The PDK used here is ASAP7 with modified .lib files: the timing, capacitance and power values were changed, while the .lef, .gds and wire RC files are unchanged. All results below are for the modified .lib, and differ from what the original PDK gives.

--- config.mk ---
export PLATFORM = asap7
export DESIGN_NAME = ifetch_flat
export DESIGN_NICKNAME = d
export VERILOG_FILES = /design/src/rtl/ifetch_pkg.sv /design/src/rtl/ifetch_if.sv /design/src/rtl/ifetch_slot.sv /design/src/rtl/ifetch.sv /design/src/flat_wrapper.sv
export SDC_FILE = /design/constraint.sdc
export NUM_CORES = 1
export LEC_CHECK = 0
export ABC_AREA = 1
export BC_NLDM_LIB_FILES = /design/modified/asap7sc7p5t_AO_RVT_FF_nldm_211120.lib /design/modified/asap7sc7p5t_INVBUF_RVT_FF_nldm_220122.lib /design/modified/asap7sc7p5t_OA_RVT_FF_nldm_211120.lib /design/modified/asap7sc7p5t_SIMPLE_RVT_FF_nldm_211120.lib /design/modified/asap7sc7p5t_SEQ_RVT_FF_nldm_220123.lib
export BUFFER_PORTS_ARGS = -buffer_cell BUFx2_ASAP7_75t_R
export CAP_MARGIN = 20
export CORE_MARGIN = 0.75
export CORE_UTILIZATION = 55
export CORNER = BC
export DETAILED_ROUTE_END_ITERATION = 8
export GPL_TIMING_DRIVEN = 0
export HOLD_SLACK_MARGIN = 2.0
export PLACE_DENSITY = 0.78
export RECOVER_POWER = 50
export SLEW_MARGIN = 5
export SYNTH_ARGS = -nofsm -noshare
export SYNTH_HDL_FRONTEND = slang
export SYNTH_SLANG_ARGS = --single-unit
--- constraint.sdc ---
# times in ps, capacitances in fF
create_clock -name clk -period 690 [get_ports clk]
set_clock_uncertainty 15 [all_clocks]
set_input_delay 0 -clock clk [delete_from_list [all_inputs] [get_ports clk]]
set_output_delay 0 -clock clk [all_outputs]
set_load 0.5 [all_outputs]
--- src/rtl/ifetch_pkg.sv ---
// Shared types and helpers for the instruction fetch stage.
package ifetch_pkg;

    localparam int unsigned IF_SLOTS = 2;
    localparam int unsigned SLOT_CUR = 0;
    localparam int unsigned SLOT_NXT = 1;

    typedef enum logic {
        IDLE = 1'b0,
        BUSY = 1'b1
    } fsm_t;

    // Increment modulo 2^(pmsb+1); the caller narrows the result to its PC width.
    function automatic logic [31:0] inc_pc(input logic [31:0] pc, input int unsigned pmsb);
        logic [31:0] mask;
        mask = (pmsb >= 32'd31) ? 32'hFFFF_FFFF : ((32'd1 << (pmsb + 32'd1)) - 32'd1);
        return (pc + 32'd1) & mask;
    endfunction

endpackage

--- src/rtl/ifetch_if.sv ---
// Program-memory req/ack bus between the fetch stage and instruction memory.
interface ifetch_if #(
    parameter int unsigned IMSB = 15,
    parameter int unsigned PMSB = 7
);
    logic          req;
    logic [PMSB:0] addr;
    logic          ack;
    logic [IMSB:0] rdata;

    modport master (output req, output addr, input ack, input rdata);
    modport slave  (input req, input addr, output ack, output rdata);
endinterface

--- src/rtl/ifetch_slot.sv ---
// One buffer entry: valid/tag/data register with load (priority), clear and tag compare.
module ifetch_slot #(
    parameter int unsigned IMSB = 15,
    parameter int unsigned PMSB = 7
) (
    input  logic          clk,
    input  logic          rstn,
    input  logic          load,
    input  logic          clear,
    input  logic [PMSB:0] load_tag,
    input  logic [IMSB:0] load_data,
    input  logic [PMSB:0] cmp_tag,
    output logic          vld,
    output logic [PMSB:0] tag,
    output logic [IMSB:0] data,
    output logic          hit_c
);

    always_ff @(posedge clk or negedge rstn) begin
        if (!rstn) begin
            vld  <= 1'b0;
            tag  <= '0;
            data <= '0;
        end else if (load) begin
            vld  <= 1'b1;
            tag  <= load_tag;
            data <= load_data;
        end else if (clear) begin
            vld  <= 1'b0;
        end
    end

    assign hit_c = vld && (tag == cmp_tag);

endmodule

--- src/rtl/ifetch.sv ---
// Instruction fetch stage: two-entry buffer (current + sequential prefetch) in front of
// a variable-latency program memory; a tag mismatch against pc flushes the buffer.
module ifetch
    import ifetch_pkg::*;
#(
    parameter int unsigned IMSB = 15,
    parameter int unsigned PMSB = 7
) (
    input  logic          clk,
    input  logic          rstn,
    input  logic [PMSB:0] pc,
    output logic [IMSB:0] inst,
    output logic          setn,
    ifetch_if.master      mem
);

    localparam int unsigned PW = PMSB + 1;

    fsm_t          state;
    logic [PMSB:0] req_tag;

    logic          s_load    [IF_SLOTS];
    logic          s_clear   [IF_SLOTS];
    logic [PMSB:0] s_ld_tag  [IF_SLOTS];
    logic [IMSB:0] s_ld_data [IF_SLOTS];
    logic [PMSB:0] s_cmp     [IF_SLOTS];
    logic          s_vld     [IF_SLOTS];
    logic [PMSB:0] s_tag     [IF_SLOTS];
    logic [IMSB:0] s_data    [IF_SLOTS];
    logic          s_hit     [IF_SLOTS];

    logic          hit, nxt_match, flush, fill, fill_cur, fill_nxt;
    logic          need_any, need_any_n;
    logic          cur_v_n, nxt_v_n, cur_ok_n, nxt_ok_n;
    logic [PMSB:0] pc1, target, target_n, pc_n, pc_n1, cur_tag_n, nxt_tag_n;

    assign pc1            = PW'(inc_pc(32'(pc), PMSB));
    assign s_cmp[SLOT_CUR] = pc;
    assign s_cmp[SLOT_NXT] = pc1;

    for (genvar i = 0; i < int'(IF_SLOTS); i++) begin : g_slot
        ifetch_slot #(.IMSB(IMSB), .PMSB(PMSB)) u_slot (
            .clk       (clk),
            .rstn      (rstn),
            .load      (s_load[i]),
            .clear     (s_clear[i]),
            .load_tag  (s_ld_tag[i]),
            .load_data (s_ld_data[i]),
            .cmp_tag   (s_cmp[i]),
            .vld       (s_vld[i]),
            .tag       (s_tag[i]),
            .data      (s_data[i]),
            .hit_c     (s_hit[i])
        );
    end

    // Slot update: flush, then consume, then a memory fill that may override both.
    always_comb begin
        hit       = s_hit[SLOT_CUR];
        nxt_match = s_hit[SLOT_NXT];
        flush     = s_vld[SLOT_CUR] && !hit;
        fill      = mem.ack && (state == BUSY);
        fill_cur  = fill && (((req_tag == pc) && !hit) || ((req_tag == pc1) && hit));
        fill_nxt  = fill && !hit && (req_tag == pc1);

        s_load[SLOT_CUR]    = fill_cur || (hit && nxt_match);
        s_clear[SLOT_CUR]   = flush || hit;
        s_ld_tag[SLOT_CUR]  = fill_cur ? req_tag : s_tag[SLOT_NXT];
        s_ld_data[SLOT_CUR] = fill_cur ? mem.rdata : s_data[SLOT_NXT];

        s_load[SLOT_NXT]    = fill_nxt;
        s_clear[SLOT_NXT]   = flush || hit;
        s_ld_tag[SLOT_NXT]  = req_tag;
        s_ld_data[SLOT_NXT] = mem.rdata;
    end

    // Fetch need now (IDLE launch) and after this edge's slot update (BUSY re-issue).
    always_comb begin
        need_any  = !hit || !nxt_match;
        target    = hit ? pc1 : pc;

        cur_v_n   = s_load[SLOT_CUR] || (!s_clear[SLOT_CUR] && s_vld[SLOT_CUR]);
        cur_tag_n = s_load[SLOT_CUR] ? s_ld_tag[SLOT_CUR] : s_tag[SLOT_CUR];
        nxt_v_n   = s_load[SLOT_NXT] || (!s_clear[SLOT_NXT] && s_vld[SLOT_NXT]);
        nxt_tag_n = s_load[SLOT_NXT] ? s_ld_tag[SLOT_NXT] : s_tag[SLOT_NXT];

        pc_n       = hit ? pc1 : pc;
        pc_n1      = PW'(inc_pc(32'(pc_n), PMSB));
        cur_ok_n   = cur_v_n && (cur_tag_n == pc_n);
        nxt_ok_n   = nxt_v_n && (nxt_tag_n == pc_n1);
        need_any_n = !cur_ok_n || !nxt_ok_n;
        target_n   = cur_ok_n ? pc_n1 : pc_n;
    end

    // Request FSM: at most one outstanding request, address frozen until ack.
    always_ff @(posedge clk or negedge rstn) begin
        if (!rstn) begin
            state   <= IDLE;
            req_tag <= '0;
        end else begin
            case (state)
                IDLE: begin
                    if (need_any) begin
                        req_tag <= target;
                        state   <= BUSY;
                    end
                end
                BUSY: begin
                    if (mem.ack) begin
                        if (need_any_n) begin
                            req_tag <= target_n;
                        end else begin
                            state <= IDLE;
                        end
                    end
                end
                default: state <= IDLE;
            endcase
        end
    end

    assign setn     = hit;
    assign inst     = s_data[SLOT_CUR];
    assign mem.req  = (state == BUSY);
    assign mem.addr = req_tag;

endmodule
--- src/flat_wrapper.sv ---
// flat-port wrapper written by rule: the top's interface ports become plain ports
module ifetch_flat import ifetch_pkg::*;
#(
    parameter int unsigned IMSB = 15,
    parameter int unsigned PMSB = 7
)
  (clk, rstn, pc, inst, setn, mem_req, mem_addr, mem_ack, mem_rdata);
  ifetch_if #(.IMSB(IMSB), .PMSB(PMSB)) mem_i ();
  input  logic clk;
  input  logic rstn;
  input  logic [PMSB:0] pc;
  output logic [IMSB:0] inst;
  output logic setn;
  output wire logic [$bits(mem_i.req)-1:0] mem_req;
  output wire logic [$bits(mem_i.addr)-1:0] mem_addr;
  input wire logic [$bits(mem_i.ack)-1:0] mem_ack;
  input wire logic [$bits(mem_i.rdata)-1:0] mem_rdata;
  assign mem_req = mem_i.req;
  assign mem_addr = mem_i.addr;
  assign mem_i.ack = mem_ack;
  assign mem_i.rdata = mem_rdata;
  ifetch #(.IMSB(IMSB), .PMSB(PMSB)) u_core (.clk(clk), .rstn(rstn), .pc(pc), .inst(inst), .setn(setn), .mem(mem_i));
endmodule
--- asap7_excerpts/config.mk ---
# From asap7/config.mk (excerpt)
# A value set with ?= is a default, which the design's own settings replace.
export DONT_USE_CELLS          = *x1p*_ASAP7* *xp*_ASAP7*
export DONT_USE_CELLS          += SDF* ICG*
export IO_PLACER_H             ?= M4
export IO_PLACER_V             ?= M5
export PLACE_DENSITY ?= 0.60
export MIN_ROUTING_LAYER       ?= M2
export MIN_CLK_ROUTING_LAYER   ?= M4
export MAX_ROUTING_LAYER       ?= M7
--- asap7_excerpts/tech.lef ---
# From asap7/lef/asap7_tech_1x_201209.lef (excerpt)
LAYER M1
  TYPE ROUTING ;
  DIRECTION VERTICAL ;
  PITCH 0.036 ;
  WIDTH 0.018 ;
END M1
LAYER M2
  TYPE ROUTING ;
  DIRECTION HORIZONTAL ;
  WIDTH 0.018 ;
  PITCH 0.045 0.036 ;
END M2
LAYER M3
  TYPE ROUTING ;
  DIRECTION VERTICAL ;
  PITCH 0.036 ;
  WIDTH 0.018 ;
END M3
LAYER M4
  TYPE ROUTING ;
  DIRECTION HORIZONTAL ;
  PITCH 0.048 ;
  WIDTH 0.024 ;
END M4
LAYER M5
  TYPE ROUTING ;
  DIRECTION VERTICAL ;
  PITCH 0.048 ;
  WIDTH 0.024 ;
END M5
LAYER M6
  TYPE ROUTING ;
  DIRECTION HORIZONTAL ;
  PITCH 0.064 ;
  WIDTH 0.032 ;
END M6
LAYER M7
  TYPE ROUTING ;
  DIRECTION VERTICAL ;
  PITCH 0.064 ;
  WIDTH 0.032 ;
  TYPE ROUTING ;
  DIRECTION VERTICAL ;
END M7
# From asap7/lef/asap7sc7p5t_28_R_1x_220121a.lef (excerpt)
SITE asap7sc7p5t
  CLASS CORE ;
  SIZE 0.054 BY 0.270 ;
END asap7sc7p5t
--- asap7_excerpts/setRC.tcl ---
# From asap7/setRC.tcl (excerpt)
# Resistance in kohm and capacitance in fF, per um of wire. Final timing uses extracted values instead.
set_layer_rc -layer M2 -resistance 4.62311E-02 -capacitance 1.84542E-01
set_layer_rc -layer M3 -resistance 3.63251E-02 -capacitance 1.53955E-01
set_layer_rc -layer M4 -resistance 2.03083E-02 -capacitance 1.89434E-01
set_layer_rc -layer M5 -resistance 1.93005E-02 -capacitance 1.71593E-01
set_layer_rc -layer M6 -resistance 1.18619E-02 -capacitance 1.76146E-01
set_layer_rc -layer M7 -resistance 1.25311E-02 -capacitance 1.47030E-01
set_wire_rc -signal -resistance 3.23151E-02 -capacitance 1.73323E-01
set_wire_rc -clock -resistance 5.13971E-02 -capacitance 1.44549E-01
--- asap7_excerpts/modified/cells.lib ---
/* modified .lib (not the original values) */
/* Excerpt of the modified library that the flow read. Cells: for some kinds of gate, the type with
   the most instances after synthesis of the first run. Some cells of the worst setup path after
   layout of the first run are included. Delay tables are given for some arcs of that path, cut to
   the rows and columns near its slews and loads. The other tables are samples, cut to their first
   index points. All files have the units and conditions of the first. Other cells, attributes and
   tables are omitted. */
/* /design/modified/asap7sc7p5t_AO_RVT_FF_nldm_211120.lib (modified) */
library (asap7sc7p5t_AO_RVT_FF_nldm_211120) {
  delay_model : table_lookup;
  capacitive_load_unit (1,ff);
  leakage_power_unit : "1pW";
  time_unit : "1ps";
  voltage_unit : "1V";
  nom_voltage : 0.77;
  lu_table_template (delay_template_7x7_x1) {
    variable_1 : input_net_transition;
    variable_2 : total_output_net_capacitance;
  }
  cell (AO21x1_ASAP7_75t_R) {
    area : 0.08748;
    leakage_power () {
      value : 68.8927;
    }
    pin (Y) {
      direction : output;
      function : "(A1 * A2) + (B)";
    }
    pin (A1) {
      direction : input;
      capacitance : 0.700609;
    }
    pin (A2) {
      direction : input;
      capacitance : 0.716615;
    }
    pin (B) {
      direction : input;
      capacitance : 0.716943;
    }
  }
  cell (AO21x2_ASAP7_75t_R) {
    area : 0.10206;
    pin (Y) {
      direction : output;
      function : "(A1 * A2) + (B)";
      timing () {
        related_pin : "A2";
        timing_sense : positive_unate;
        timing_type : combinational;
        cell_fall (delay_template_7x7_x1) {
          index_1 ("10, 20");
          index_2 ("2.88, 5.76");
          values ( \
            "24.0245, 28.846", \
            "27.5496, 32.3441" \
          );
        }
      }
    }
    pin (A1) {
      direction : input;
      capacitance : 0.700188;
    }
    pin (A2) {
      direction : input;
      capacitance : 0.718181;
    }
    pin (B) {
      direction : input;
      capacitance : 0.718466;
    }
  }
}
/* /design/modified/asap7sc7p5t_INVBUF_RVT_FF_nldm_220122.lib (modified) */
library (asap7sc7p5t_INVBUF_RVT_FF_nldm_211120) {
  lu_table_template (delay_template_7x7_x1) {
    variable_1 : input_net_transition;
    variable_2 : total_output_net_capacitance;
  }
  cell (BUFx2_ASAP7_75t_R) {
    area : 0.0729;
    leakage_power () {
      value : 120.03;
    }
    pin (Y) {
      direction : output;
      function : "A";
      timing () {
        related_pin : "A";
        timing_sense : positive_unate;
        timing_type : combinational;
        cell_fall (delay_template_7x7_x1) {
          index_1 ("20, 40");
          index_2 ("1.44, 2.88, 5.76");
          values ( \
            "30.3249, 34.0336, 40.3611", \
            "38.2649, 42.1897, 48.7329" \
          );
        }
      }
    }
    pin (A) {
      direction : input;
      capacitance : 0.600124;
    }
  }
  cell (INVx1_ASAP7_75t_R) {
    area : 0.04374;
    leakage_power () {
      value : 36.204;
    }
    pin (Y) {
      direction : output;
      function : "!A";
      timing () {
        related_pin : "A";
        timing_sense : negative_unate;
        timing_type : combinational;
        cell_fall (delay_template_7x7_x1) {
          index_1 ("40, 80");
          index_2 ("2.88, 5.76");
          values ( \
            "28.0414, 40.8749", \
            "36.0315, 53.4403" \
          );
        }
      }
    }
    pin (A) {
      direction : input;
      capacitance : 0.820459;
    }
  }
}
/* /design/modified/asap7sc7p5t_OA_RVT_FF_nldm_211120.lib (modified) */
library (asap7sc7p5t_OA_RVT_FF_nldm_211120) {
  lu_table_template (delay_template_7x7_x1) {
    variable_1 : input_net_transition;
    variable_2 : total_output_net_capacitance;
  }
  cell (OAI21x1_ASAP7_75t_R) {
    area : 0.11664;
    leakage_power () {
      value : 76.9227;
    }
    pin (Y) {
      direction : output;
      function : "(!A1 * !A2) + (!B)";
      timing () {
        related_pin : "A2";
        timing_sense : negative_unate;
        timing_type : combinational;
        cell_rise (delay_template_7x7_x1) {
          index_1 ("10, 20, 40");
          index_2 ("2.88, 5.76, 11.52");
          values ( \
            "17.438, 26.3223, 44.0159", \
            "20.3386, 29.2666, 46.9605", \
            "24.8939, 34.8407, 52.5847" \
          );
        }
      }
    }
    pin (A1) {
      direction : input;
      capacitance : 1.52423;
    }
    pin (A2) {
      direction : input;
      capacitance : 1.32707;
    }
    pin (B) {
      direction : input;
      capacitance : 1.69603;
    }
  }
}
/* /design/modified/asap7sc7p5t_SIMPLE_RVT_FF_nldm_211120.lib (modified) */
library (asap7sc7p5t_SIMPLE_RVT_FF_nldm_250407) {
  lu_table_template (delay_template_7x7) {
    variable_1 : input_net_transition;
    variable_2 : total_output_net_capacitance;
  }
  power_lut_template (power_template_7x7) {
    variable_1 : input_transition_time;
    variable_2 : total_output_net_capacitance;
  }
  cell (AND2x2_ASAP7_75t_R) {
    area : 0.08748;
    cell_leakage_power : 116.979;
    leakage_power () {
      value : 116.979;
    }
    pin (Y) {
      direction : output;
      function : "(A * B)";
      timing () {
        related_pin : "A";
        timing_sense : positive_unate;
        timing_type : combinational;
        cell_fall (delay_template_7x7) {
          index_1 ("40, 80");
          index_2 ("2.88, 5.76");
          values ( \
            "33.4751, 38.2668", \
            "42.8143, 47.793" \
          );
        }
      }
    }
    pin (A) {
      direction : input;
      capacitance : 0.62208;
    }
    pin (B) {
      direction : input;
      capacitance : 0.634712;
    }
  }
  cell (NAND2x1_ASAP7_75t_R) {
    area : 0.08748;
    cell_leakage_power : 98.5808;
    leakage_power () {
      value : 98.5808;
    }
    pin (Y) {
      direction : output;
      function : "(!A) + (!B)";
      timing () {
        related_pin : "A";
        timing_sense : negative_unate;
        timing_type : combinational;
        cell_fall (delay_template_7x7) {
          index_1 ("5, 10");
          index_2 ("0.72, 1.44");
          values ( \
            "6.63305, 8.38799", \
            "7.63626, 9.58462" \
          );
        }
      }
    }
    pin (A) {
      direction : input;
      capacitance : 1.31636;
    }
    pin (B) {
      direction : input;
      capacitance : 1.31827;
    }
  }
  cell (NOR2x1_ASAP7_75t_R) {
    area : 0.08748;
    cell_leakage_power : 76.149;
    leakage_power () {
      value : 76.149;
    }
    pin (Y) {
      direction : output;
      function : "(!A * !B)";
      timing () {
        related_pin : "A";
        timing_sense : negative_unate;
        timing_type : combinational;
        cell_rise (delay_template_7x7) {
          index_1 ("10, 20");
          index_2 ("0.72, 1.44, 2.88");
          values ( \
            "9.47399, 11.7814, 16.1768", \
            "11.3325, 14.0836, 18.9676" \
          );
        }
      }
      internal_power () {
        related_pin : "B";
        rise_power (power_template_7x7) {
          index_1 ("5, 10, 20");
          index_2 ("0.72, 1.44");
          values ( \
            "0.524499, 0.536621", \
            "0.511023, 0.521075", \
            "0.508641, 0.513742" \
          );
        }
      }
    }
    pin (A) {
      direction : input;
      capacitance : 1.02407;
    }
    pin (B) {
      direction : input;
      capacitance : 1.03794;
    }
  }
  cell (OR4x1_ASAP7_75t_R) {
    area : 0.10206;
    cell_leakage_power : 69.6559;
    leakage_power () {
      value : 69.6559;
    }
    pin (Y) {
      direction : output;
      function : "(A) + (B) + (C) + (D)";
      timing () {
        related_pin : "A";
        timing_sense : positive_unate;
        timing_type : combinational;
        cell_rise (delay_template_7x7) {
          index_1 ("5, 10");
          index_2 ("0.72, 1.44");
          values ( \
            "11.7808, 14.2133", \
            "13.4641, 15.8995" \
          );
        }
      }
    }
    pin (A) {
      direction : input;
      capacitance : 0.624084;
    }
    pin (B) {
      direction : input;
      capacitance : 0.582963;
    }
    pin (C) {
      direction : input;
      capacitance : 0.581717;
    }
    pin (D) {
      direction : input;
      capacitance : 0.598921;
    }
  }
  cell (TIEHIx1_ASAP7_75t_R) {
    area : 0.04374;
    cell_leakage_power : 1.27997;
    leakage_power () {
      value : 1.27997;
    }
    pin (H) {
      direction : output;
      function : "1";
    }
  }
  cell (XOR2x2_ASAP7_75t_R) {
    area : 0.16038;
    cell_leakage_power : 149.834;
    leakage_power () {
      value : 149.834;
    }
    pin (Y) {
      direction : output;
      function : "(A * !B) + (!A * B)";
      timing () {
        related_pin : "B";
        timing_sense : non_unate;
        timing_type : combinational;
        cell_rise (delay_template_7x7) {
          index_1 ("10, 20");
          index_2 ("1.44, 2.88, 5.76");
          values ( \
            "24.6303, 27.1773, 31.5123", \
            "27.5017, 30.0464, 34.3837" \
          );
        }
      }
      internal_power () {
        related_pin : "B";
        rise_power (power_template_7x7) {
          index_1 ("5, 10, 20");
          index_2 ("1.44, 2.88, 5.76");
          values ( \
            "1.14205, 1.15398, 1.17366", \
            "1.13123, 1.14557, 1.16115", \
            "1.12511, 1.13856, 1.156" \
          );
        }
      }
    }
    pin (A) {
      direction : input;
      capacitance : 0.906202;
    }
    pin (B) {
      direction : input;
      capacitance : 0.984383;
    }
  }
}
/* /design/modified/asap7sc7p5t_SEQ_RVT_FF_nldm_220123.lib (modified) */
library (asap7sc7p5t_SEQ_RVT_FF_nldm_220123) {
  lu_table_template (delay_template_7x7) {
    variable_1 : input_net_transition;
    variable_2 : total_output_net_capacitance;
  }
  power_lut_template (passive_power_template_7x1) {
    variable_1 : input_transition_time;
  }
  cell (DFFASRHQNx1_ASAP7_75t_R) {
    area : 0.37908;
    leakage_power () {
      value : 158.257;
    }
    pin (QN) {
      direction : output;
      function : "IQN";
      timing () {
        related_pin : "CLK";
        timing_sense : non_unate;
        timing_type : rising_edge;
        cell_rise (delay_template_7x7) {
          index_1 ("20, 40, 80");
          index_2 ("2.88, 5.76");
          values ( \
            "64.6926, 77.0817", \
            "69.7208, 82.1091", \
            "76.3084, 88.689" \
          );
        }
      }
    }
    pin (CLK) {
      direction : input;
      capacitance : 0.588688;
      internal_power () {
        when : "(!D * !RESETN * !SETN * !QN)";
        rise_power (passive_power_template_7x1) {
          index_1 ("5, 10, 20");
          values ( \
            "0.237495, 0.234059, 0.23073" \
          );
        }
      }
    }
    pin (D) {
      direction : input;
      capacitance : 0.729412;
    }
    pin (RESETN) {
      direction : input;
      capacitance : 0.939404;
    }
    pin (SETN) {
      direction : input;
      capacitance : 1.36242;
    }
    ff (IQN,IQNN) {
      clear : "!SETN";
      clocked_on : "CLK";
      next_state : "!D";
      preset : "!RESETN";
    }
  }
}
(results with the modified .lib)
**Cells and area after synthesis of the first run, for the excerpt's cell types**

Cells by type:

| library cell | count | area of all instances (µm²) |
|---|---|---|
| NOR2x1 | 91 | 7.961 |
| INVx1 | 69 | 3.018 |
| DFFASRHQNx1 | 59 | 22.366 |
| AO21x1 | 42 | 3.674 |
| XOR2x2 | 38 | 6.094 |
| NAND2x1 | 29 | 2.537 |
| OAI21x1 | 12 | 1.400 |
| BUFx2 | 8 | 0.583 |
| AND2x2 | 5 | 0.437 |
| AO21x2 | 2 | 0.204 |
| OR4x1 | 2 | 0.204 |
| TIEHIx1 | 1 | 0.044 |
| other types (20) | 127 | 17.598 |
| all cells | 485 | 66.120 |

**Slew, load and delay along the final worst setup path of the first run**

Loads are pin plus wire capacitance. Wire resistance can move a delay away from a plain table lookup.

- Path type: reg-to-reg
- Launch clock arrival: 84.5 ps

Arc by arc:

| library cell | pins | edge in and out | input wire delay (ps) | slew at the input (ps) | fanout | output load (fF) | arc delay (ps) | arrival at the output (ps) |
|---|---|---|---|---|---|---|---|---|
| DFFASRHQNx1 | CLK->QN | rise->rise | 0.0 | 32.3 | 5 | 5.43 | 78.6 | 163.1 |
| INVx1 | A->Y | rise->fall | 0.3 | 55.0 | 4 | 4.82 | 40.6 | 204.0 |
| AND2x2 | A->Y | fall->fall | 0.5 | 55.9 | 2 | 2.92 | 37.1 | 241.6 |
| INVx1 | A->Y | fall->rise | 0.3 | 15.0 | 3 | 5.98 | 33.4 | 275.3 |
| NOR2x2 | A->Y | rise->fall | 0.9 | 59.0 | 8 | 15.11 | 44.3 | 320.5 |
| INVx6 | A->Y | fall->rise | 3.3 | 63.8 | 6 | 9.15 | 27.5 | 351.2 |
| NOR2x2 | A->Y | rise->fall | 1.3 | 36.9 | 7 | 10.39 | 30.7 | 383.2 |
| BUFx12f | A->Y | fall->fall | 2.9 | 49.2 | 10 | 10.82 | 40.2 | 426.3 |
| AO21x2 | A2->Y | fall->fall | 0.4 | 17.9 | 3 | 3.10 | 27.0 | 453.7 |
| XOR2x2 | B->Y | fall->rise | 0.3 | 15.7 | 1 | 1.58 | 26.4 | 480.5 |
| NAND2x1 | A->Y | rise->fall | 0.2 | 9.2 | 1 | 1.43 | 9.3 | 490.0 |
| OAI21x1 | A2->Y | fall->rise | 0.1 | 13.6 | 8 | 11.21 | 43.5 | 533.6 |
| AOI21x1 | A2->Y | rise->fall | 0.8 | 87.3 | 1 | 0.69 | 14.3 | 548.7 |
| BUFx2 | A->Y | fall->fall | 0.1 | 28.4 | 1 | 1.16 | 32.9 | 581.6 |
| NOR2x1 | A->Y | fall->rise | 0.1 | 11.6 | 1 | 0.94 | 10.5 | 592.2 |

- Data arrival time: 592.3 ps
- Data required time: 741.9 ps
- Setup slack: 149.6 ps

(results with the modified .lib)
==> impl_metrics.json, run 1 <==
{
  "diodes": 0,
  "die_area_um2": 155,
  "synth_xor_area_frac": 0.146,
  "rrSetupSlack_ps": 150,
  "worstMarginPinSlew_ps": 134,
  "drt_iter0_drc": 107,
  "syn_to_final_growth_pct": 25.9,
  "hp-class": "in -> async",
  "r2r-end": "u_core.mem.addr[5]$_DFFE_PN0P_",
  "period_minus_slack_ps": 540,
  "clock_latency_ps": 84,
  "gp_congestion": 0.570,
  "syn_area_um2": 66.1,
  "grt_pass1_wl_um": 2380,
  "rsz0062_at_grt": "no",
  "dpl.hpwl_um": 1080,
  "slew_viol_final": 0,
  "firstDrtPassIters": 4,
  "rows": 40,
  "io_pins": 53,
  "gr-total-overflow": 0,
  "placed_cell_area_um2": 75.1,
  "cts.sinks": 59,
  "use_m2": 0.291,
  "required_ps": 742,
  "synth_seq_cells": 59,
  "grt_util_m3": 0.254,
  "post-cts-setup-buffers": 0,
  "tns_ps": 0,
  "r2r-start": "u_core.mem.req$_DFF_PN0_",
  "die_y_um": 12.5,
  "status": "finished clean",
  "drive_above_1_share": 0.374,
  "hold_viol_final": 0,
  "nets": 728,
  "fmax_mhz": 1850,
  "timing.final.crit_share": 0.783,
  "maxCapViolations": 0,
  "fp.dieW_um": 12.5,
  "drc_errors": 0,
  "viasPerCell": 6.51,
  "initial_core_util": 0.561,
  "routedWlPerCell_um": 1.89,
  "routed_wl_um": 1490,
  "seq_area_frac_synth": 0.338,
  "path_class": "reg -> reg",
  "total_power_uw": 388,
  "m4_usage": 0.0272,
  "clkTransAtPathRegs_ps": 32,
  "ys_warn_count": 1,
  "leakage_uw": 0.0535,
  "p_per_area_nw_per_um2": 4660,
  "setup_viol": 0,
  "core_um2": 118,
  "synthDistinctLibCells": 32,
  "synthSimpleGateAreaFrac": 0.262,
  "synthAdderAreaFrac": 0,
  "clockBufferDepth": 2,
  "avgSynthCellArea_um2": 0.136,
  "root_buffer": "BUFx4",
  "grt_pass1_vias": 4838,
  "arrival_ps": 592,
  "design_area_um2": 83.2,
  "rr_worst_depth": 14,
  "synth_compound_area_frac": 0.182,
  "start_kind": "flip-flop",
  "vdd_drop_max_mv": 2.18,
  "path_max_fanout": 10,
  "grt_usage": 0.123,
  "worst_setup_path_end_kind": "flip-flop",
  "ant_nets": 0,
  "htreeDepth": 3,
  "top_usage_layer": "M2",
  "via_count": 5114,
  "maxSlewHeadroom": 0.580,
  "io_buffers": 48,
  "synth_comb_area_leader": "simple AND/OR/NAND/NOR gates",
  "ctsResizeCount": 0,
  "tritoncts": "done",
  "cts_buffers": 9,
  "synthCells": 485,
  "grt_max_degree": 22
}
==> cells in the final DEF, fill, tap and decap left out, types with 6 or more instances in the layout <==
cell type and n:
NOR2x1 91, AO22x1 14, AO221x1 10, NOR3x1 24, AOI21x1 25, DFFASRHQNx1 59
TIEHIx1 59, BUFx4 9, XOR2x2 38, NOR2x2 6, XNOR2x2 22, AO21x1 42
OAI21x1 12, INVx1 69, NAND2x1 29, BUFx2 155
==> through the flow <==
step / std cells / hold slack (ps) / setup slack (ps) / utilization
global route: 786 / 1.95 / 136 / 0.707
global placement: 671 / 10.6 / 173 / 0.632
floorplan: 543 / -36.6 / 226 / -
CTS: 786 / 2.27 / 156 / 0.710
finish: 786 / 0.661 / 150 / 0.707
detailed placement: 673 / 1.63 / 168 / 0.637
==> power breakdown <==
group | internal [µW] | leakage (µW) | switching (µW)
Combinational | 80.3 | 0.0463 | 93.1
Sequential | 98.9 | 0.00578 | 18.5
Clock | 32.7 | 0.00145 | 64.4
Total | 212 | 0.0535 | 176
==> registers in the layout, summed over array words and instances, names as in the netlist <==
signal                     count
u_core.g_slot.u_slot.vld       2
u_core.g_slot.u_slot.tag      16
u_core.mem.req                 1
u_core.g_slot.u_slot.data     32
u_core.mem.addr                8
==> logic make-up (layout without fill, tap and decap cells) <==
group                  Yosys count  after routing
AO/OA/AOI/OAI                  110            110
XOR/XNOR                        60             60
flip-flops                      59             59
AND/OR/NAND/NOR                167            167
buffers and inverters           88            251
other                            1             59
==> what timing repair did <==
action                                  in CTS  in global routing
hold endpoints to repair                    80                  0
endpoints found under the setup margin       0                  0
hold buffers                                97                  0
==> worst max-delay path: stages, from the launching register on <==
cell,delay [ps]
DFFASRHQNx1,79
INVx1,41
AND2x2,37
INVx1,33
NOR2x2,44
INVx6,27
NOR2x2,31
BUFx12f,40
AO21x2,27
XOR2x2,26
NAND2x1,9
OAI21x1,43
AOI21x1,14
BUFx2,33
NOR2x1,10
==> synthesized netlist by cell type (all sizes together) <==
cell	number	area, µm²
AOI22	1	0.146
NAND2	32	2.97
XNOR2	22	3.53
NOR2	97	8.84
AO22	14	1.84
AND3	1	0.0875
OAI21	12	1.40
AO221	10	1.46
DFFASRHQN	59	22.4
AND2	5	0.437
XOR2	38	6.09
TIEHI	1	0.0437
NOR3	24	3.85
OR2	1	0.0875
NAND3	4	0.773
INV	75	3.44
AND4	1	0.102
AOI21	25	2.92
OR4	2	0.204
AO21	44	3.88
BUF	13	1.25
OA21	4	0.408
==> how the worst max path moves through the flow <==
stage                                              from                        endpoint  slack (ps)  depth (start not counted)
6_report                       u_core.mem.req$_DFF_PN0_  u_core.mem.addr[5]$_DFFE_PN0P_         150                         14
3_5_place_dp                   u_core.mem.req$_DFF_PN0_  u_core.mem.addr[1]$_DFFE_PN0P_         168                         14
5_1_grt                        u_core.mem.req$_DFF_PN0_  u_core.mem.addr[5]$_DFFE_PN0P_         136                         15
3_3_place_gp                   u_core.mem.req$_DFF_PN0_  u_core.mem.addr[7]$_DFFE_PN0P_         173                         14
2_1_floorplan  u_core.g_slot[0].u_slot.tag[0]$_DFF_PN0_  u_core.mem.addr[0]$_DFFE_PN0P_         226                         17
4_1_cts                        u_core.mem.req$_DFF_PN0_  u_core.mem.addr[5]$_DFFE_PN0P_         156                         14
==> area by class of cell <==
cell class / count / area [µm²]
Sequential cell: 59 / 22.4
Clock inverter: 7 / 0.612
Buffer: 13 / 1.25
Inverter: 75 / 3.44
Tie cell: 59 / 2.58
Timing Repair Buffer: 147 / 10.7
Multi-Input combinational cell: 337 / 39.0
Tap cell: 80 / 2.33
Clock buffer: 9 / 0.919
Fill cell: 566 / 34.6
==> metal layers <==
layer  vias up  share of wire  wire length (µm)
M7           -              0                 0
M4          54           0.10               150
M5           0          0.030                45
M1        1921              -                 -
M3         338           0.51               752
M2        2801           0.36               537
M6           0              0                 0
No activity file was read; power rests on OpenSTA's default activity.
==> inputs of run 2 (changes only) <==
CORE_UTILIZATION = 54   (was 55)
PLACE_DENSITY = 0.8   (was 0.78)
clock period = 465 ps   (was 690 ps; I/O delays follow)
(results with the modified .lib)
==> run 2 against run 1 <==
Compared with the run above: the run now ends with hold timing unresolved; fmax up 17%; sequential power up 49%; first-iteration DRC count up 30%; critical endpoint is now u_core.mem.addr[3]$_DFFE_PN0P_; cell count up 4.1%; routed wire length up 4.4%; combinational power up 60%; non-clock buffer count up 32; die area up 1.6%.
==> impl_metrics.json, run 2 (synthesis gave the netlist of run 1 again) <==
{
  "drc_errors": 0,
  "worst_setup_path_end_kind": "flip-flop",
  "cp-startpoint": "u_core.g_slot[0].u_slot.tag[2]$_DFF_PN0_",
  "die_y_um": 12.6,
  "regArea_um2": 22.4,
  "timing.hold.ws_ps": -1.68,
  "firstDrtPassIters": 4,
  "clockBufferDepth": 2,
  "gr-total-overflow": 0,
  "setup_ws_ps": 4.93,
  "period_minus_slack_ps": 460,
  "routedWlPerCell_um": 1.90,
  "p_per_area_nw_per_um2": 6810,
  "layout_common_cells": "BUFx2 (151), NOR2x1 (87), INVx1 (66)",
  "n_fill_cell": 570,
  "grt_usage": 0.121,
  "fmax_mhz": 2170,
  "initial_core_util": 0.556,
  "cts.sinks": 59,
  "hp-class": "in -> async",
  "slew_viol_final": 0,
  "grt_max_degree": 22,
  "maxCapViolations": 0,
  "fin_cells": 818,
  "arrival_ps": 515,
  "cts_buffers": 9,
  "status": "finished with violations",
  "viasPerCell": 6.53,
  "gp_congestion": 0.564,
  "regMostFlops": "u_core.g_slot.u_slot.data",
  "multi_input_area_um2": 39.4,
  "setup_viol": 0,
  "tns_ps": 0,
  "largest_reg_flops": 32,
  "die_area_um2": 158,
  "drt_iter0_drc": 139,
  "layout.cells.most_common": "BUFx2",
  "timing.final.crit_share": 0.989,
  "drive_above_1_share": 0.413,
  "worstMarginPinSlew_ps": 138,
  "rsz0062_at_grt": "yes",
  "diodes": 0,
  "syn_to_final_growth_pct": 31.2,
  "tritoncts": "done",
  "dp_cells": 673,
  "dpl.hpwl_um": 1070,
  "core_um2": 119,
  "path_class": "reg -> reg",
  "via_count": 5343,
  "root_buffer": "BUFx4",
  "clkTransAtPathRegs_ps": 30,
  "hold_viol_final": 2,
  "violations": "hold timing",
  "required_ps": 520,
  "rows": 40,
  "io_pins": 53,
  "grt_pass1_vias": 5246,
  "path_max_fanout": 8,
  "leakage_uw": 0.0589,
  "nets": 760,
  "pre_cts_ws_ps": -53.7,
  "maxSlewHeadroom": 0.568,
  "r2r-start": "u_core.g_slot[0].u_slot.tag[2]$_DFF_PN0_",
  "vdd_drop_max_mv": 4.56,
  "io_buffers": 48,
  "ant_nets": 0,
  "grt_pass1_wl_um": 2480,
  "start_kind": "flip-flop",
  "clock_latency_ps": 83,
  "fp.dieW_um": 12.6,
  "routed_wl_um": 1550,
  "htreeDepth": 3
}
## run 2: cell types whose count changed in the layout (fill, tap and decap cells not counted), sizes merged
cell | previous run | this run
BUF | 169 | 202
INV | 82 | 81
## run 2: metal layers
layer | part of all wire | wire length (µm) | up-vias | global-route usage
M7 | 0 | 0 | - | 0
M5 | 0.035 | 54 | 2 | 0.0403
M6 | 0 | 0 | 0 | 0
M4 | 0.11 | 163 | 63 | 0.0175
M1 | - | - | 1985 | -
M3 | 0.53 | 818 | 416 | 0.265
M2 | 0.33 | 514 | 2877 | 0.262
## run 2: critical path, cell delays in order, from the launching register on
cell         delay [ps]
DFFASRHQNx1          63
XOR2x2               31
NAND2x2              11
INVx3                12
NAND2x2              14
NOR2x2               25
NOR2x2               28
BUFx6f               34
BUFx6f               24
AOI21x1              11
NOR2x1               19
XNOR2x2              24
NOR2x1               11
NAND2x1              14
NOR2x1               14
AOI21x1              48
NOR3x1               28
NOR2x1               13
## run 2: stage by stage
stage          utilization  cell area (µm²)  power, µW  hold WS (ps)
3_3_place_gp         0.626             74.5        401          10.6
3_5_place_dp         0.631             75.1        407         0.525
6_report             0.729             86.7        591         -1.68
2_1_floorplan            -             68.7        368         -36.6
5_1_grt              0.729             86.7        610          1.35
4_1_cts              0.726             86.4        583          2.79
## run 2: repair_timing
item	CTS	global route
setup buffers	28	7
hold buffers	95	0
resized for setup	11	5
hold endpoints to repair	100	0
endpoints found under the setup margin	8	22
pin swaps	13	14
## run 2: path summary, 6_finish.rpt
| kind | endpoint | slack [ps] | cells past startpoint |
|---|---|---|---|
| max | u_core.mem.addr[3]$_DFFE_PN0P_ | 5 | 17 |
| min | u_core.g_slot[1].u_slot.tag[1]$_DFF_PN0_ | -2 | 5 |
| max reg2reg | u_core.mem.addr[3]$_DFFE_PN0P_ | 5 | 17 |
| min reg2reg | u_core.g_slot[0].u_slot.data[0]$_DFFE_PN0P_ | 52 | 2 |
| max in group asynchronous | u_core.g_slot[0].u_slot.tag[4]$_DFF_PN0_ | 305 | 6 |
| min in group clk | u_core.mem.addr[0]$_DFFE_PN0P_ | 5 | 7 |
## run 2: layout make-up
type                    count  area share
plain buffers              12      0.0138
clock buffers              10      0.0119
clock inverters             6     0.00538
inverters                  75      0.0405
multi-input cells         337       0.455
flip-flops and latches     59       0.258
well taps                  80      0.0269
tie cells                  59      0.0298
repair buffers            180       0.159
## run 2: report_power, final
group | switching, µW | total [µW] | internal (µW)
clock network | 90.2 | 141 | 50.4
registers | 26.9 | 174 | 147
logic | 146 | 277 | 131
==> inputs of run 3 (changes only) <==
ABC_AREA = not set   (was 1)
(results with the modified .lib)
==> run 3 against run 2 <==
Compared with the run above: the flow now finishes without violations; synthesized area decreased by 5.5%; via count fell by 5.9%; sequential share of layout area increased by 2.5 points; worst hold slack better by 6.2 ps; flip-flop and latch count is the same; sequential power decreased by 7%.
==> impl_metrics.json, run 3 <==
{
  "dpl.hpwl_um": 988,
  "synthDistinctLibCells": 48,
  "status": "finished clean",
  "synthCells": 430,
  "switching_share": 0.416,
  "ys_warn_count": 1,
  "nets": 666,
  "grt_max_degree": 30,
  "dp_cells": 614,
  "die_y_um": 12.3,
  "clkTransAtPathRegs_ps": 29,
  "grt_pass1_wl_um": 2310,
  "synthFlopType": "DFFASRHQNx1",
  "clock_latency_ps": 84,
  "hold_viol_final": 0,
  "synth_top_area_share": 0.358,
  "leakage_uw": 0.0517,
  "maxCapViolations": 0,
  "vdd_drop_max_mv": 3.10,
  "gp_congestion": 0.593,
  "core_um2": 113,
  "fin_cells": 721,
  "regMostFlops": "u_core.g_slot.u_slot.data",
  "p_per_area_nw_per_um2": 6190,
  "initial_core_util": 0.552,
  "final_core_util": 0.699,
  "required_ps": 516,
  "worstMarginPinSlew_ps": 182,
  "gr-total-overflow": 0,
  "drt_iter0_drc": 122,
  "cts.sinks": 59,
  "period_minus_slack_ps": 462,
  "avgSynthCellArea_um2": 0.145,
  "via_count": 5026,
  "internal_power_uw": 286,
  "largest_reg_flops": 32,
  "worst_setup_path_end_kind": "flip-flop",
  "pwr-share-comb": 0.400,
  "layout.cells.most_common": "BUFx2",
  "async_flop_share": 1.00,
  "pwr-share-seq": 0.332,
  "htreeDepth": 3,
  "fp.dieW_um": 12.3,
  "synth_seq_cells": 59,
  "ys_top_cells_by_count": "DFFASRHQNx1 (59), NAND2x1 (51), INVx1 (40)",
  "io_pins": 53,
  "cts_buffers": 9,
  "n_fill_cell": 553,
  "layout_common_cells": "BUFx2 (145), DFFASRHQNx1 (59), TIEHIx1 (59)",
  "drc_errors": 0,
  "rows": 39,
  "synth_top_area_cell": "DFFASRHQNx1",
  "routed_wl_um": 1450,
  "diodes": 0,
  "placed_cell_area_um2": 71.2,
  "hp-class": "in -> reg",
  "slew_viol_final": 0,
  "setup_viol": 0,
  "arrival_ps": 513,
  "synth_most_common_cell": "DFFASRHQNx1",
  "maxSlewHeadroom": 0.430,
  "syn_to_final_growth_pct": 26.5,
  "clockBufferDepth": 2,
  "power.switching_uw": 204,
  "drive_above_1_share": 0.513,
  "fmax_mhz": 2170,
  "tritoncts": "done",
  "start_kind": "flip-flop",
  "ant_nets": 0,
  "yosys-top-cells-area": "DFFASRHQNx1 (36%), XNOR2x2 (8.7%), NAND2x1 (7.1%)",
  "firstDrtPassIters": 4,
  "grt_usage": 0.121,
  "timing.final.crit_share": 0.993,
  "viasPerCell": 6.97,
  "io_buffers": 46,
  "die_area_um2": 150,
  "path_class": "reg -> reg",
  "clkPwrFrac": 0.268,
  "design_area_um2": 79.1,
  "seq_area_frac_synth": 0.358,
  "grt_pass1_vias": 4594,
  "routedWlPerCell_um": 2.01,
  "path_max_fanout": 8,
  "syn_area_um2": 62.5,
  "root_buffer": "BUFx4"
}
## run 3: power groups by stage
| stage | clock (µW) | combinational [µW] | sequential, µW |
|---|---|---|---|
| after floorplan | 0 | 146 | 162 |
| after global placement | 0 | 173 | 165 |
| after detailed placement | 0 | 177 | 165 |
| after CTS | 132 | 189 | 163 |
| after global routing | 138 | 203 | 164 |
| final | 131 | 196 | 162 |
## run 3: cells by family (layout without fill, tap and decap cells)
family | Yosys count | count (layout) | share of synthesized area
AND/OR/NAND/NOR | 121 | 121 | 0.203
AO/OA/AOI/OAI | 130 | 130 | 0.234
XOR/XNOR | 50 | 50 | 0.129
other | 1 | 59 | 0.000700
buffers and inverters | 69 | 224 | 0.0754
flip-flops | 59 | 59 | 0.358
## run 3: worst paths after layout
check / from / to / slack (ps) / cells past startpoint
worst max-delay path: u_core.g_slot[0].u_slot.tag[2]$_DFF_PN0_ / u_core.mem.addr[0]$_DFFE_PN0P_ / 3 / 11
worst min-delay path: pc[6] / u_core.mem.req$_DFF_PN0_ / 5 / 6
worst max register to register: u_core.g_slot[0].u_slot.tag[2]$_DFF_PN0_ / u_core.mem.addr[0]$_DFFE_PN0P_ / 3 / 11
worst min register to register: u_core.mem.req$_DFF_PN0_ / u_core.mem.req$_DFF_PN0_ / 45 / 1
max in group asynchronous: rstn / u_core.g_slot[0].u_slot.data[1]$_DFFE_PN0P_ / 189 / 8
min in group asynchronous: rstn / u_core.g_slot[1].u_slot.vld$_DFFE_PN0P_ / 17 / 6
## run 3: critical path, stage by stage, from the launching register on
cell	delay, ps
DFFASRHQNx1	78
AND2x2	31
OR5x1	53
OA21x2	32
OA21x2	27
OA211x2	37
XNOR2x1	19
XNOR2x2	24
AND5x2	43
AO21x2	27
BUFx12f	27
AO22x2	23
## run 3: layer usage
metal / wire length (µm) / track usage / vias up
M1: - / - / 1832
M2: 504 / 0.269 / 2797
M3: 775 / 0.264 / 350
M4: 138 / 0.0300 / 47
M5: 34 / 0.0263 / 0
M6: 0 / 0 / 0
M7: 0 / 0 / -
## run 3: final cells by class
class,instances,area (µm²),area share
flip-flops and latches,59,22.4,0.283
clock buffers,10,1.04,0.0131
multi-input cells,301,35.4,0.447
repair buffers,141,10.4,0.132
plain buffers,27,2.86,0.0361
clock inverters,5,0.350,0.00443
well taps,78,2.27,0.0288
tie cells,59,2.58,0.0326
inverters,41,1.84,0.0232
## run 3: stage by stage
stage	hold slack (ps)	power (µW)	setup slack [ps]	TNS (ps)
after global placement	10.8	338	8.03	0
final	4.51	489	3.16	0
after detailed placement	-2.35	342	4.62	0
after floorplan	-36.6	308	28.4	0
after global routing	3.22	506	-1.95	-3.70
after CTS	2.69	484	3.66	0
## run 3: timing repair
item | 4_1_cts | 5_1_grt
resized for setup | 0 | 3
endpoints found under the hold margin | 111 | 1
setup buffers | 0 | 8
endpoints found under the setup margin | 5 | 10
hold buffers | 84 | 1
pin swaps | 0 | 1
